--- config.mk ---
export PLATFORM = ihp-sg13g2
export DESIGN_NAME = vanilla_decode_queue_flat
export DESIGN_NICKNAME = d
export VERILOG_FILES = /design/src/rtl/vanilla_decode_queue_pkg.sv /design/src/rtl/vanilla_decode_queue_if.sv /design/src/rtl/vanilla_decode_queue_cl_decode.sv /design/src/rtl/vanilla_decode_queue.sv /design/src/flat_wrapper.sv
export SDC_FILE = /design/constraint.sdc
export NUM_CORES = 1
export LEC_CHECK = 0
export BUFFER_PORTS_ARGS = -buffer_cell sg13g2_buf_4
export CAP_MARGIN = 20
export CORE_ASPECT_RATIO = 1.2
export CORE_MARGIN = 20
export CORE_UTILIZATION = 50
export CTS_BUF_LIST = sg13g2_buf_4
export DETAILED_ROUTE_END_ITERATION = 7
export PLACE_DENSITY = 0.75
export REMOVE_ABC_BUFFERS = 1
export SYNTH_ARGS = -nofsm -noshare
export SYNTH_HDL_FRONTEND = slang
export SYNTH_SLANG_ARGS = --single-unit
--- constraint.sdc ---
create_clock -name clk_i -period 1.2 [get_ports clk_i]
set_input_delay 0.06 -clock clk_i [delete_from_list [all_inputs] [get_ports clk_i]]
set_output_delay 0.06 -clock clk_i [all_outputs]
set_load 0.05 [all_outputs]
--- src/rtl/vanilla_decode_queue_pkg.sv ---
// Shared types for the vanilla decode queue slice.
// Provides the instruction view, the integer and FP decode bundles,
// the queue state encoding and the serialising-op predicate.
package vanilla_decode_queue_pkg;

    typedef struct packed {
        logic [6:0] funct7;
        logic [4:0] rs2;
        logic [4:0] rs1;
        logic [2:0] funct3;
        logic [4:0] rd;
        logic [6:0] op;
    } instruction_s;

    localparam logic [6:0] OP_OP      = 7'b0110011;
    localparam logic [6:0] OP_IMM     = 7'b0010011;
    localparam logic [6:0] OP_LUI     = 7'b0110111;
    localparam logic [6:0] OP_AUIPC   = 7'b0010111;
    localparam logic [6:0] OP_JAL     = 7'b1101111;
    localparam logic [6:0] OP_JALR    = 7'b1100111;
    localparam logic [6:0] OP_BRANCH  = 7'b1100011;
    localparam logic [6:0] OP_LOAD    = 7'b0000011;
    localparam logic [6:0] OP_STORE   = 7'b0100011;
    localparam logic [6:0] OP_MISC    = 7'b0001111;
    localparam logic [6:0] OP_SYSTEM  = 7'b1110011;
    localparam logic [6:0] OP_CUSTOM0 = 7'b0001011;
    localparam logic [6:0] OP_FP      = 7'b1010011;
    localparam logic [31:0] MRET_INSTR = 32'h3020_0073;

    typedef enum logic [1:0] {eFNONE, eFADD, eFSUB, eFMUL} fpu_float_op_e;

    typedef struct packed {
        logic write_rd;
        logic read_rs1;
        logic read_rs2;
        logic is_load_op;
        logic is_store_op;
        logic is_branch_op;
        logic is_jal_op;
        logic is_jalr_op;
        logic is_csr_op;
        logic is_fence_op;
        logic is_barsend_op;
        logic is_barrecv_op;
        logic is_mret_op;
        logic is_fp_op;
        logic unsupported;
    } decode_s;

    typedef struct packed {
        logic          is_fpu_float_op;
        logic          write_frd;
        fpu_float_op_e fpu_float_op;
    } fp_decode_s;

    typedef enum logic {eNORMAL, eDRAIN} decode_queue_state_e;

    function automatic logic is_serializing(decode_s d);
        return d.is_csr_op | d.is_fence_op | d.is_barsend_op
             | d.is_barrecv_op | d.is_mret_op;
    endfunction

endpackage

--- src/rtl/vanilla_decode_queue_if.sv ---
// Fetch/issue-side bundle for the decode queue.
//   slave  : the queue (consumes fetch + yumi, drives head outputs)
//   master : the environment (fetch and issue logic)
interface vanilla_decode_queue_if #(
    parameter int els_p      = 4,
    parameter int pc_width_p = 22
);
    import vanilla_decode_queue_pkg::*;

    logic                         flush_i;
    logic                         v_i;
    instruction_s                 instr_i;
    logic [pc_width_p-1:0]        pc_i;
    logic                         ready_o;
    logic                         v_o;
    instruction_s                 instr_o;
    logic [pc_width_p-1:0]        pc_o;
    decode_s                      decode_o;
    fp_decode_s                   fp_decode_o;
    logic                         illegal_o;
    logic [$clog2(els_p+1)-1:0]   count_o;
    logic                         yumi_i;

    modport slave (
        input  flush_i, v_i, instr_i, pc_i, yumi_i,
        output ready_o, v_o, instr_o, pc_o, decode_o, fp_decode_o, illegal_o, count_o
    );

    modport master (
        output flush_i, v_i, instr_i, pc_i, yumi_i,
        input  ready_o, v_o, instr_o, pc_o, decode_o, fp_decode_o, illegal_o, count_o
    );

endinterface

--- src/rtl/vanilla_decode_queue_cl_decode.sv ---
// cl_decode: combinational RV32 decoder for the vanilla core subset.
//   instruction_i : raw instruction
//   decode_o      : integer-pipe control bundle (unsupported flags illegal ops)
//   fp_decode_o   : FP-pipe control bundle
module cl_decode
    import vanilla_decode_queue_pkg::*;
(
    input  instruction_s instruction_i,
    output decode_s      decode_o,
    output fp_decode_s   fp_decode_o
);
    logic rd_nz;
    assign rd_nz = |instruction_i.rd;

    always_comb begin
        decode_o    = '0;
        fp_decode_o = '0;
        case (instruction_i.op)
            OP_OP: begin
                // MUL and DIV/REM are implemented; the high-half multiplies are not.
                if ((instruction_i.funct7 == 7'b0000000) || (instruction_i.funct7 == 7'b0100000)
                    || ((instruction_i.funct7 == 7'b0000001)
                        && !(instruction_i.funct3 inside {3'b001, 3'b010, 3'b011}))) begin
                    decode_o.write_rd = rd_nz;
                    decode_o.read_rs1 = 1'b1;
                    decode_o.read_rs2 = 1'b1;
                end else begin
                    decode_o.unsupported = 1'b1;
                end
            end
            OP_IMM: begin
                decode_o.write_rd = rd_nz;
                decode_o.read_rs1 = 1'b1;
            end
            OP_LUI, OP_AUIPC: decode_o.write_rd = rd_nz;
            OP_JAL: begin
                decode_o.write_rd  = rd_nz;
                decode_o.is_jal_op = 1'b1;
            end
            OP_JALR: begin
                decode_o.write_rd   = rd_nz;
                decode_o.read_rs1   = 1'b1;
                decode_o.is_jalr_op = 1'b1;
            end
            OP_BRANCH: begin
                decode_o.read_rs1     = 1'b1;
                decode_o.read_rs2     = 1'b1;
                decode_o.is_branch_op = 1'b1;
            end
            OP_LOAD: begin
                decode_o.write_rd   = rd_nz;
                decode_o.read_rs1   = 1'b1;
                decode_o.is_load_op = 1'b1;
            end
            OP_STORE: begin
                decode_o.read_rs1    = 1'b1;
                decode_o.read_rs2    = 1'b1;
                decode_o.is_store_op = 1'b1;
            end
            OP_MISC: decode_o.is_fence_op = 1'b1;
            OP_SYSTEM: begin
                if (instruction_i.funct3 != 3'b000) begin
                    decode_o.is_csr_op = 1'b1;
                    decode_o.write_rd  = rd_nz;
                    decode_o.read_rs1  = ~instruction_i.funct3[2];
                end else if (instruction_i == MRET_INSTR) begin
                    decode_o.is_mret_op = 1'b1;
                end else begin
                    decode_o.unsupported = 1'b1;
                end
            end
            OP_CUSTOM0: begin
                if (instruction_i.funct3 == 3'b000)      decode_o.is_barsend_op = 1'b1;
                else if (instruction_i.funct3 == 3'b001) decode_o.is_barrecv_op = 1'b1;
                else                                     decode_o.unsupported   = 1'b1;
            end
            OP_FP: begin
                decode_o.is_fp_op           = 1'b1;
                decode_o.read_rs1           = 1'b1;
                decode_o.read_rs2           = 1'b1;
                fp_decode_o.is_fpu_float_op = 1'b1;
                fp_decode_o.write_frd       = 1'b1;
                case (instruction_i.funct7[6:2])
                    5'b00000: fp_decode_o.fpu_float_op = eFADD;
                    5'b00001: fp_decode_o.fpu_float_op = eFSUB;
                    5'b00010: fp_decode_o.fpu_float_op = eFMUL;
                    default: begin
                        fp_decode_o          = '0;
                        decode_o.unsupported = 1'b1;
                    end
                endcase
            end
            default: decode_o.unsupported = 1'b1;
        endcase
    end

endmodule

--- src/rtl/vanilla_decode_queue.sv ---
// vanilla_decode_queue: decode-stage circular buffer between fetch and issue.
// Instructions are decoded on enqueue so issue sees registered control.
//   clk_i, reset_i : clock, synchronous active-high reset
//   q (slave)      : fetch handshake (v_i/ready_o), flush, head outputs, yumi_i
// With serialize_p=1, a CSR/fence/barrier/MRET blocks further fetch until drained.
module vanilla_decode_queue
    import vanilla_decode_queue_pkg::*;
#(
    parameter int els_p       = 4,
    parameter int pc_width_p  = 22,
    parameter int serialize_p = 1
)(
    input  logic                  clk_i,
    input  logic                  reset_i,
    vanilla_decode_queue_if.slave q
);
    localparam int ptr_w_lp = (els_p > 1) ? $clog2(els_p) : 1;
    localparam int cnt_w_lp = $clog2(els_p + 1);

    typedef logic [ptr_w_lp-1:0] ptr_t;
    typedef logic [cnt_w_lp-1:0] cnt_t;

    typedef struct packed {
        instruction_s          instr;
        logic [pc_width_p-1:0] pc;
        decode_s               decode;
        fp_decode_s            fp_decode;
        logic                  ser;
    } decode_queue_entry_s;

    decode_queue_entry_s mem_r [els_p];
    decode_queue_entry_s wentry, head;
    ptr_t                wptr_r, rptr_r;
    cnt_t                count_r;
    decode_queue_state_e state_r, state_n;
    decode_s             dec;
    fp_decode_s          fp_dec;
    logic                enq, deq;

    cl_decode dec_inst (
        .instruction_i (q.instr_i),
        .decode_o      (dec),
        .fp_decode_o   (fp_dec)
    );

    // Explicit wrap so non-power-of-two depths work.
    function automatic ptr_t ptr_inc(ptr_t p);
        return (p == ptr_t'(els_p - 1)) ? '0 : p + ptr_t'(1);
    endfunction

    always_comb begin
        wentry           = '0;
        wentry.instr     = q.instr_i;
        wentry.pc        = q.pc_i;
        wentry.decode    = dec;
        wentry.fp_decode = fp_dec;
        wentry.ser       = is_serializing(dec);
    end

    assign head          = mem_r[rptr_r];
    assign q.ready_o     = (count_r < cnt_t'(els_p)) && (state_r == eNORMAL);
    assign q.v_o         = (count_r != '0);
    assign q.instr_o     = head.instr;
    assign q.pc_o        = head.pc;
    assign q.decode_o    = head.decode;
    assign q.fp_decode_o = head.fp_decode;
    assign q.illegal_o   = head.decode.unsupported;
    assign q.count_o     = count_r;

    assign enq = q.v_i & q.ready_o & ~q.flush_i;
    assign deq = q.yumi_i & ~q.flush_i;

    always_comb begin
        state_n = state_r;
        case (state_r)
            eNORMAL: if (enq && wentry.ser && (serialize_p != 0)) state_n = eDRAIN;
            // In DRAIN nothing is enqueued, so the serialising op is the last entry.
            eDRAIN:  if (deq && (count_r == cnt_t'(1)) && head.ser) state_n = eNORMAL;
            default: state_n = eNORMAL;
        endcase
        if (q.flush_i) state_n = eNORMAL;
    end

    always_ff @(posedge clk_i) begin
        if (reset_i) begin
            wptr_r  <= '0;
            rptr_r  <= '0;
            count_r <= '0;
            state_r <= eNORMAL;
            for (int unsigned i = 0; i < els_p; i++) mem_r[ptr_t'(i)] <= '0;
        end else begin
            state_r <= state_n;
            if (q.flush_i) begin
                wptr_r  <= '0;
                rptr_r  <= '0;
                count_r <= '0;
            end else begin
                if (enq) begin
                    mem_r[wptr_r] <= wentry;
                    wptr_r        <= ptr_inc(wptr_r);
                end
                if (deq) rptr_r <= ptr_inc(rptr_r);
                if (enq && !deq)      count_r <= count_r + cnt_t'(1);
                else if (deq && !enq) count_r <= count_r - cnt_t'(1);
            end
        end
    end

    always_ff @(posedge clk_i) begin
        if (!reset_i) begin
            assert (!(q.yumi_i && !q.v_o)) else $error("decode queue: yumi_i with empty head");
            assert (count_r <= cnt_t'(els_p)) else $error("decode queue: count overflow");
        end
    end

endmodule

--- src/flat_wrapper.sv ---
// flat-port wrapper written by rule: the top's interface ports become plain ports
module vanilla_decode_queue_flat import vanilla_decode_queue_pkg::*;
#(
    parameter int els_p       = 4,
    parameter int pc_width_p  = 22,
    parameter int serialize_p = 1
)
  (clk_i, reset_i, q_flush_i, q_v_i, q_instr_i, q_pc_i, q_yumi_i, q_ready_o, q_v_o, q_instr_o, q_pc_o, q_decode_o, q_fp_decode_o, q_illegal_o, q_count_o);
  vanilla_decode_queue_if #(.els_p(els_p), .pc_width_p(pc_width_p)) q_i ();
  input  logic clk_i;
  input  logic reset_i;
  input wire logic [$bits(q_i.flush_i)-1:0] q_flush_i;
  input wire logic [$bits(q_i.v_i)-1:0] q_v_i;
  input wire logic [$bits(q_i.instr_i)-1:0] q_instr_i;
  input wire logic [$bits(q_i.pc_i)-1:0] q_pc_i;
  input wire logic [$bits(q_i.yumi_i)-1:0] q_yumi_i;
  output wire logic [$bits(q_i.ready_o)-1:0] q_ready_o;
  output wire logic [$bits(q_i.v_o)-1:0] q_v_o;
  output wire logic [$bits(q_i.instr_o)-1:0] q_instr_o;
  output wire logic [$bits(q_i.pc_o)-1:0] q_pc_o;
  output wire logic [$bits(q_i.decode_o)-1:0] q_decode_o;
  output wire logic [$bits(q_i.fp_decode_o)-1:0] q_fp_decode_o;
  output wire logic [$bits(q_i.illegal_o)-1:0] q_illegal_o;
  output wire logic [$bits(q_i.count_o)-1:0] q_count_o;
  assign q_i.flush_i = q_flush_i;
  assign q_i.v_i = q_v_i;
  assign q_i.instr_i = q_instr_i;
  assign q_i.pc_i = q_pc_i;
  assign q_i.yumi_i = q_yumi_i;
  assign q_ready_o = q_i.ready_o;
  assign q_v_o = q_i.v_o;
  assign q_instr_o = q_i.instr_o;
  assign q_pc_o = q_i.pc_o;
  assign q_decode_o = q_i.decode_o;
  assign q_fp_decode_o = q_i.fp_decode_o;
  assign q_illegal_o = q_i.illegal_o;
  assign q_count_o = q_i.count_o;
  vanilla_decode_queue #(.els_p(els_p), .pc_width_p(pc_width_p), .serialize_p(serialize_p)) u_core (.clk_i(clk_i), .reset_i(reset_i), .q(q_i));
endmodule
==> impl_metrics.tcl, run 1 <==
set metrics [dict create \
    outcome "complete, but fails checks" \
    violations "setup timing" \
    ant_nets 0 \
    dieHeight_um 291.5 \
    grt_max_degree 9 \
    grt_pass1_vias 12110 \
    die_x_um 249.6 \
    synthFlopType "dfrbpq_1" \
    design_area_sq_mm 0.03529 \
    multi_input_area_sq_mm 0.009952 \
    post-synth-top-area-cell "dfrbpq_1" \
    yosys_warnings 1 \
    crit-reg2reg-launch "u_core.state_r$_SDFF_PP0_" \
    area_growth_pct 33.93 \
    wirelength_mm 55.81 \
    grt.overflow.total 0 \
    post-route-period-util_pct 109.6 \
    regArea_sq_mm 0.01480 \
    worst_slew_pin_slew_ns 0.3477 \
    syn_area_sq_mm 0.02635 \
    grtUsagemetal2_pct 25.16 \
    routabilityCongestion 0.5192 \
    antenna_cells 0 \
    critPathMaxFanout 8 \
    cp-start-kind "flop" \
    vdd_drop_max_uv 12220 \
    synth.distinct_cells 33 \
    drive_gt1_share_pct 19.42 \
    p_leak_nw 1285 \
    nNetsFinal 2122 \
    metal3_usage_pct 14.89 \
    power_mw 20.11 \
    routed_via_density 5.638 \
    hold_class "in2reg" \
    synth_top_area_share_pct 56.15 \
    busiest_layer "Metal2" \
    drv_fanout 0 \
    core_sq_mm 0.05142 \
    place_ws_ns -0.1327 \
    cts_buffers 60 \
    fin_skew_ns 0.02169 \
    cts_root_buf "buf_4" \
    drc 0 \
    critPathCaptureType "output pin" \
    tap_cells 0 \
    final_hold_viol_count 0 \
    finalWorstSetupSlack_ns -0.1153 \
    yosys-top-cells-count "nand2_1, dfrbpq_1, o21ai_1" \
    worst_ep_required_time_ns 1.14 \
    final_util_pct 68.63 \
    start_util_pct 51.25 \
    setup_viol 74 \
    worstHoldPathCells 5 \
    fmax_mhz 760.3 \
    cts_tree "built" \
    grt_usage_pct 9.749 \
    firstDrtPassIters 5 \
    insertion_delay_ns 0.40 \
    metal4_usage_pct 0 \
    reg2regPathDepth 7 \
    yosys-top-cells-area "dfrbpq_1, mux4_1, nand2_1" \
    dp_hpwl_mm 42.32 \
    holdCritStartpoint "q_instr_i[3]" \
    cts_buffer_depth 3 \
    fp-row-count 65 \
    powerDensity_mw_per_mm2 569.8 \
    fin_cells 2096 \
    cts_sinks 302 \
    ys_ff_latch 302 \
    netlist_instances 1397 \
    maxSlewHeadroom_pct 86.13 \
    portBuffers 137 \
    setup_tns_ns -5.110 \
    drt-initial-drc-count 629 \
    path_class "reg2out" \
    avgSynthCellArea_sq_um 18.86 \
    grt_pass1_wl_mm 84.55 \
    io_pins 138 \
    routedWlPerCell_um 26.63 \
    worstPathArrival_ns 1.26 \
    vias 11820 \
    drv_slew 0 \
    htreeDepth 3 \
    dieArea_sq_mm 0.07274 \
    yosysMostFrequentCell "nand2_1" \
    placed_cell_area_sq_mm 0.03177 \
    clk_pin_slew_ns 0.04 \
    whs_ns 0.1216 \
    layout_min_cycle_time_ns 1.315 \
    rsz0062_at_grt "yes" \
    fillerInstances 2277 \
    maxCapViolCount 0 \
    dpl.cell_count 1933 \
    antenna_found_initial 0 \
    synth_seq_area_share_pct 56.15 \
]
==> cells by family after synthesis <==
| family | after synthesis | share of synthesized area, % |
|---|---|---|
| xor+xnor | 9 | 0.4958 |
| buf+inv | 198 | 6.659 |
| mux | 73 | 10.56 |
| flops | 302 | 56.15 |
| simple gates | 504 | 15.01 |
| compound gates | 310 | 11.11 |
| other cells | 1 | 0.02754 |
==> sequential cells by signal (all words and copies together), names as in the netlist, named ones only <==
register	cells
u_core.rptr_r	2
u_core.mem_r	292
u_core.state_r	1
u_core.wptr_r	2
u_core.q.count_o	3
==> worst paths after layout <==
check,endpoint,slack [ns]
worst max-delay path,q_instr_o[31],-0.12
worst min-delay path,u_core.mem_r[2][45]$_SDFFCE_PN0P_,0.12
worst max register to register,u_core.mem_r[1][14]$_SDFFCE_PN0P_,0.03
worst min register to register,u_core.mem_r[3][14]$_DFFE_PP_,0.29
==> power by group <==
part / switching [mW] / total, mW / internal, mW
clock: 2.45 / 4.52 / 2.07
combinational: 0.906 / 1.78 / 0.870
sequential: 0.0560 / 13.8 / 13.7
total: 3.41 / 20.1 / 16.7
==> critical path, cell delays in order (launching register included) <==
cell	delay [ns]
dfrbpq_2	0.23
buf_16	0.10
buf_16	0.07
buf_16	0.08
mux4_1	0.27
buf_8	0.11
==> cell usage in the layout, fill, tap and decap left out, types with 2 or more instances in the layout <==
master           n
nand2_1        342
tiehi          302
dfrbpq_1       299
o21ai_1        245
buf_4          220
buf_1           94
inv_1           89
mux4_1          73
buf_8           71
a22oi_1         59
dlygate4sd3_1   56
nand3_1         47
buf_2           38
nand2_2         29
nor2_1          22
buf_16          22
nor2_2           9
nand2b_1         8
nand4_1          7
or2_1            6
and2_1           6
xnor2_1          6
nor4_1           5
inv_2            4
or3_1            3
nor3_1           3
nor2b_1          3
nor4_2           3
xor2_1           3
dfrbpq_2         3
nand3b_1         2
and3_1           2
a21oi_2          2
a21oi_1          2
or2_2            2
==> repair_timing <==
item / 4_1_cts / 5_1_grt
hold buffers: 56 / 1
pin swaps: 0 / 32
gates resized for setup: 53 / 131
endpoints found under the hold margin: 216 / 3
gates cloned: 0 / 0
setup buffers: 3 / 9
setup endpoints to repair: 90 / 278
==> metal layers <==
metal | routed length, um | share of wire [%] | vias to the layer above
Metal2 | 31050 | 56 | 5407
Metal1 | - | - | 6196
Metal3 | 23400 | 42 | 214
Metal4 | 1363 | 2.4 | 0
Metal5 | 0 | 0 | -
==> area by class of cell <==
type	instances	area share [%]
sequential	302	41.94
multi-input combinational	896	28.20
timing repair buffer	437	19.49
tie	302	6.211
clock buffer	65	2.674
inverter	64	0.9871
clock inverter	30	0.4987
No activity file was read; power rests on OpenSTA's default activity.
==> run 2, diff against run 1 <==
--- a/config.mk
+++ b/config.mk
@@ -7,7 +7,6 @@
 export LEC_CHECK = 0
 export BUFFER_PORTS_ARGS = -buffer_cell sg13g2_buf_4
 export CAP_MARGIN = 20
-export CORE_ASPECT_RATIO = 1.2
 export CORE_MARGIN = 20
 export CORE_UTILIZATION = 50
 export CTS_BUF_LIST = sg13g2_buf_4
==> run 2 against run 1 <==
Effect of this change: the flow still finishes with violations (setup timing); critical path depth is the same; global-route usage grew 0.092 points; power grew 0.27%; setup slack lost 0.020 ns; final cell count grew 0.95%; utilization grew 0.15 points; wire length shrank 0.20%; critical path type unchanged; highest routed layer unchanged.
==> impl_metrics.tcl, run 2 (same netlist as run 1, synthesis figures left out) <==
set metrics [dict create \
    power.switching_mw 3.434 \
    ant_nets 0 \
    clk_pin_slew_ns 0.05 \
    worst_slew_pin_slew_ns 0.2636 \
    wl_metal2_mm 29.74 \
    routabilityCongestion 0.5214 \
    vias 11890 \
    p_leak_nw 1285 \
    critPathCaptureType "output pin" \
    drv_fanout 0 \
    placed_cell_area_sq_mm 0.03181 \
    htreeDepth 3 \
    dp_hpwl_mm 41.64 \
    cts_sinks 302 \
    start_util_pct 50.74 \
    grt_pass1_vias 12480 \
    drive_gt1_share_pct 20.79 \
    routedWlPerCell_um 26.32 \
    intPower_mw 16.73 \
    worst_ep_required_time_ns 1.14 \
    fp-row-count 60 \
    violations "setup timing" \
    metal4_wirelength_mm 1.592 \
    cp-start-kind "flop" \
    pwr-share-seq_pct 68.5 \
    rsz0062_at_grt "yes" \
    grt_max_degree 9 \
    tap_cells 0 \
    final_common_cell "nand2_1" \
    final_hold_viol_count 0 \
    drt-initial-drc-count 549 \
    fin_cells 2116 \
    cts_tree "built" \
    maxSlewHeadroom_pct 89.49 \
    grt_usage_pct 9.842 \
    setup_viol 73 \
    switching_share_pct 17.03 \
    cts_buffer_depth 3 \
    post-route-period-util_pct 111.3 \
    drv_slew 0 \
    path_class "reg2out" \
    grt.overflow.total 0 \
    die_x_um 269.6 \
    setup_tns_ns -5.834 \
    largest-register "u_core.mem_r" \
    hold_class "in2reg" \
    final_cell_mix "nand2_1, tiehi, dfrbpq_1" \
    dieHeight_um 269.6 \
    finalWorstSetupSlack_ns -0.1354 \
    layout_min_cycle_time_ns 1.335 \
    powerDensity_mw_per_mm2 564.5 \
    pwr-share-comb_pct 9.0 \
    wirelength_mm 55.70 \
    cts_buffers 62 \
    grt_pass1_wl_mm 86.05 \
    dpl.cell_count 1934 \
    largest_reg_flops 292 \
    antenna_cells 0 \
    vdd_drop_max_uv 9824 \
    io_pins 138 \
    routed_via_density 5.618 \
    worstPathArrival_ns 1.28 \
    fin_skew_ns 0.01760 \
    firstDrtPassIters 4 \
    whs_ns 0.1393 \
    antenna_found_initial 0 \
    cts_root_buf "buf_4" \
    pwr-share-clk_pct 22.5 \
    insertion_delay_ns 0.41 \
    maxCapViolCount 0 \
    design_area_sq_mm 0.03572 \
    critPathMaxFanout 8 \
    nNetsFinal 2144 \
    outcome "complete, but fails checks" \
    core_sq_mm 0.05193 \
    portBuffers 137 \
    area_growth_pct 35.54 \
    fmax_mhz 748.8 \
    wl_metal3_mm 24.37 \
    dieArea_sq_mm 0.07267 \
    drc 0 \
]
run 2: power groups by stage:
| stage | Clock [mW] | Sequential (mW) | Combinational (mW) |
|---|---|---|---|
| global route | 4.94 | 13.8 | 1.94 |
| global placement | 0 | 14.0 | 1.51 |
| floorplan | 0 | 14.0 | 0.903 |
| CTS | 4.55 | 13.8 | 1.69 |
| detailed placement | 0 | 14.0 | 1.53 |
| finish | 4.54 | 13.8 | 1.82 |
run 2: worst paths after layout:
check                                   start  cells past startpoint                                end  slack [ns]
max reg2reg         u_core.state_r$_SDFF_PP0_                     10  u_core.mem_r[1][50]$_SDFFCE_PN0P_        0.02
min reg2reg  u_core.mem_r[1][9]$_SDFFCE_PN0P_                      2   u_core.mem_r[1][9]$_SDFFCE_PN0P_        0.29
min                              q_instr_i[3]                      5  u_core.mem_r[0][13]$_SDFFCE_PN0P_        0.14
max                                      flop                      5                       q_instr_o[0]       -0.14
run 2: routing by layer:
layer / up-vias / share of wire (%) / global-route usage, %
Metal1: 6210 / - / -
Metal2: 5411 / 53 / 24.30
Metal3: 267 / 44 / 15.81
Metal4: 0 / 2.9 / 0.1425
Metal5: - / 0 / 0
run 2: final cells by class:
class	count	area [sq um]
Clock buffer	65	943.5
Clock inverter	30	176.0
Fill cell	2372	16210
Inverter	64	348.4
Multi-Input combinational cell	896	10040
Sequential cell	302	14800
Tie cell	302	2192
Timing Repair Buffer	457	7216
run 2: worst max-delay path, stage by stage, from the launching register on:
cell      delay, ns
dfrbpq_2       0.22
buf_8          0.13
buf_16         0.10
buf_8          0.08
mux4_1         0.24
buf_8          0.10
run 2: what timing repair did:
action                                  CTS  global route
hold endpoints to repair                219             2
hold buffers                             58             3
endpoints found under the setup margin  169           308
pin swaps                                 1            59
resized for setup                        50           153
setup buffers                             0            26
run 2: per-stage QoR:
stage / worst slack, ns / utilization [%] / power (mW)
2_1_floorplan: -2.730 / - / 14.93
3_5_place_dp: -0.1598 / 61.25 / 15.52
6_report: -0.1354 / 68.78 / 20.16
5_1_grt: -0.2296 / 68.78 / 20.68
3_3_place_gp: -0.1663 / 61.25 / 15.50
4_1_cts: -0.1582 / 65.87 / 20.04
==> run 3, diff against run 2 <==
--- a/config.mk
+++ b/config.mk
@@ -8,11 +8,12 @@
 export BUFFER_PORTS_ARGS = -buffer_cell sg13g2_buf_4
 export CAP_MARGIN = 20
 export CORE_MARGIN = 20
-export CORE_UTILIZATION = 50
+export CORE_UTILIZATION = 60
 export CTS_BUF_LIST = sg13g2_buf_4
 export DETAILED_ROUTE_END_ITERATION = 7
-export PLACE_DENSITY = 0.75
+export PLACE_DENSITY = 0.87
 export REMOVE_ABC_BUFFERS = 1
 export SYNTH_ARGS = -nofsm -noshare
 export SYNTH_HDL_FRONTEND = slang
+export SYNTH_HIERARCHICAL = 1
 export SYNTH_SLANG_ARGS = --single-unit
==> run 3 against run 2 <==
Effect of this change: the run still ends with setup timing unresolved; global-route usage up 2.7 points; area after synthesis grew 5.3%; setup slack worse by 0.027 ns; first-iteration DRC count increased by 120%; power grew 0.90%.
==> impl_metrics.tcl, run 3 <==
set metrics [dict create \
    outcome "complete, but fails checks" \
    violations "setup timing" \
    grt_usage_pct 12.56 \
    fp-row-count 56 \
    finalWorstSetupSlack_ns -0.1626 \
    synth.distinct_cells 34 \
    portBuffers 137 \
    area_growth_pct 30.56 \
    grt_pass1_vias 13520 \
    crit_slowest_cell "mux4_1" \
    cts_buffers 61 \
    cp_num_cells 5 \
    r2r_setup_slack_ns -0.12 \
    synth.area.mux_share_pct 10.36 \
    dieHeight_um 255.0 \
    yosysMostFrequentCell "nand2_1" \
    p_leak_nw 860.5 \
    vias 13960 \
    die_x_um 255.0 \
    cp-start-kind "flop" \
    worst_r2r_endpoint "u_core/mem_r[3][46]$_DFFE_PP_" \
    grt_pass1_wl_mm 97.36 \
    fillerInstances 1644 \
    largest_reg_flops 296 \
    dieArea_sq_mm 0.06503 \
    timing.critical_path.buf_inv 4 \
    yosys-top-cells-count "nand2_1, dfrbpq_1, a21oi_1" \
    crit-reg2reg-launch "u_core/wptr_r[1]$_SDFFE_PP0P_" \
    multi_input_area_sq_mm 0.01115 \
    grt.overflow.total 0 \
    avgSynthCellArea_sq_um 18.01 \
    routed_via_density 6.114 \
    synth_compound_area_share_pct 10.28 \
    clk_pin_slew_ns 0.05 \
    insertion_delay_ns 0.41 \
    core_sq_mm 0.04542 \
    critPathMaxStageDelay_ns 0.27 \
    critical_path.most_common_cell "buf_16" \
    hold_class "in2reg" \
    antenna_found_initial 0 \
    post-route-period-util_pct 113.6 \
    largest-register "u_core/mem_r" \
    final_hold_viol_count 0 \
    tap_cells 0 \
    synth_simple_gate_area_share_pct 19.11 \
    layout_min_cycle_time_ns 1.363 \
    maxCapViolCount 0 \
    worstPathArrival_ns 1.30 \
    crit_chain "buf_8 -> buf_16 -> buf_16 -> mux4_1 -> buf_4" \
    yosys_warnings 5 \
    critPathCaptureType "output pin" \
    wirelength_mm 65.11 \
    drt-initial-drc-count 1197 \
    regArea_sq_mm 0.01500 \
    worst_ep_required_time_ns 1.14 \
    dp_hpwl_mm 46.68 \
    critical_path.top_delay_family "buffers and inverters" \
    cts_sinks 306 \
    fmax_mhz 733.9 \
    start_util_pct 61.07 \
    crit_end "q_instr_o[3]" \
    syn_area_sq_mm 0.02774 \
    firstDrtPassIters 5 \
    rsz0062_at_grt "yes" \
    final_util_pct 79.73 \
    grt_max_degree 9 \
    reg2regPathDepth 7 \
    htreeDepth 3 \
    maxSlewHeadroom_pct 85.76 \
    post-synth-top-area-cell "dfrbpq_1" \
    synth-xor-area-share_pct 0.2617 \
    vdd_drop_max_uv 9319 \
    drc 0 \
    cts_root_buf "buf_4" \
    final_common_cell "nand2_1" \
    ys_ff_latch 306 \
    netlist_instances 1540 \
    worst_slew_pin_slew_ns 0.3571 \
    whs_ns 0.09937 \
    powerDensity_mw_per_mm2 561.8 \
    drv_fanout 0 \
    synthFlopType "dfrbpq_1" \
    synth_seq_area_share_pct 54.05 \
    drive_gt1_share_pct 16.34 \
    setup_viol 138 \
    fin_skew_ns 0.02064 \
    critPathMaxFanout 7 \
    fin_cells 2283 \
    yosys-top-cells-area "dfrbpq_1, nand2_1, mux4_1" \
    synth_top_area_share_pct 54.05 \
    synth_comb_area_leader "simple AND/OR/NAND/NOR gates" \
    routedWlPerCell_um 28.52 \
    cts_tree "built" \
    final_cell_mix "nand2_1, tiehi, dfrbpq_1" \
    ant_nets 0 \
    nNetsFinal 2318 \
    drv_slew 0 \
    antenna_cells 0 \
    path_class "reg2out" \
    cts_buffer_depth 3 \
    routabilityCongestion 0.5088 \
    place_ws_ns -0.1855 \
    dpl.cell_count 2115 \
    io_pins 138 \
]
-- run 3: cell count changes after synthesis, moves of 43 or more --
cell,before,now
a22oi_1,59,3
inv_1,64,11
nand2_1,371,593
nand3_1,47,4
o21ai_1,245,8
a21oi_1,4,300
-- run 3: timing repair --
action,in CTS,in global routing
setup buffers,12,13
cloned,0,0
hold buffers,55,1
pin swaps,6,8
hold endpoints to repair,211,3
endpoints found under the setup margin,273,354
gates resized for setup,41,83
-- run 3: worst min-delay path by stage --
stage	start	to	slack (ns)	depth (start not counted)
after floorplan	reset_i	u_core/mem_r[0][10]$_SDFFCE_PN0P_	0.11	1
after global placement	q_pc_i[2]	u_core/mem_r[0][22]$_SDFFCE_PN0P_	0.24	3
final	q_instr_i[5]	u_core/mem_r[0][47]$_SDFFCE_PN0P_	0.1	5
after CTS	q_instr_i[25]	u_core/mem_r[1][67]$_SDFFCE_PN0P_	0.004	4
after detailed placement	q_pc_i[10]	u_core/mem_r[0][30]$_SDFFCE_PN0P_	0.24	3
after global routing	q_instr_i[5]	u_core/mem_r[1][47]$_SDFFCE_PN0P_	0.08	5
-- run 3: logic make-up (layout without fill, tap and decap cells) --
family / Yosys count / count (layout)
and+or+nand+nor: 696 / 696
AOI/OAI and AO/OA: 313 / 313
DFF: 306 / 306
buffers and inverters: 142 / 580
muxes: 77 / 77
xor gates and xnor gates: 5 / 5
other: 1 / 306
-- run 3: area by class of cell --
class	count	area share (%)
Inverter	13	0.2054
Tie cell	306	6.133
Timing Repair Buffer	480	18.48
Clock inverter	22	0.3557
Multi-Input combinational cell	1091	30.80
Clock buffer	65	2.605
Sequential cell	306	41.42
-- run 3: tightest hold or removal path, stage by stage --
cell and delay (ns):
buf_4 0.06, buf_2 0.11, buf_1 0.13, nand2_1 0.05
a21oi_1 0.05
-- run 3: per-stage QoR --
| stage | area, sq um | power (mW) | setup TNS [ns] |
|---|---|---|---|
| floorplan | 28390 | 15.03 | -496.77 |
| global placement | 33080 | 15.61 | -9.355 |
| detailed placement | 33090 | 15.65 | -15.72 |
| CTS | 35490 | 20.12 | -8.486 |
| global route | 36210 | 20.80 | -24.02 |
| finish | 36210 | 20.34 | -10.48 |
-- run 3: metal layers --
layer   track usage, %  up-vias  part of all wire (%)  routed length (um)
Metal1               -     6697                     -                   -
Metal2           34.10     6564                    54               35190
Metal3           17.41      693                    39               25490
Metal4          0.6276        4                   6.8                4400
Metal5               0        -                 0.038                  25
-- run 3: power breakdown --
part	internal (mW)	total [mW]	switching, mW
combinational	0.882	1.81	0.925
clock	2.05	4.58	2.53
sequential	13.9	14.0	0.0510
total	16.8	20.3	3.50
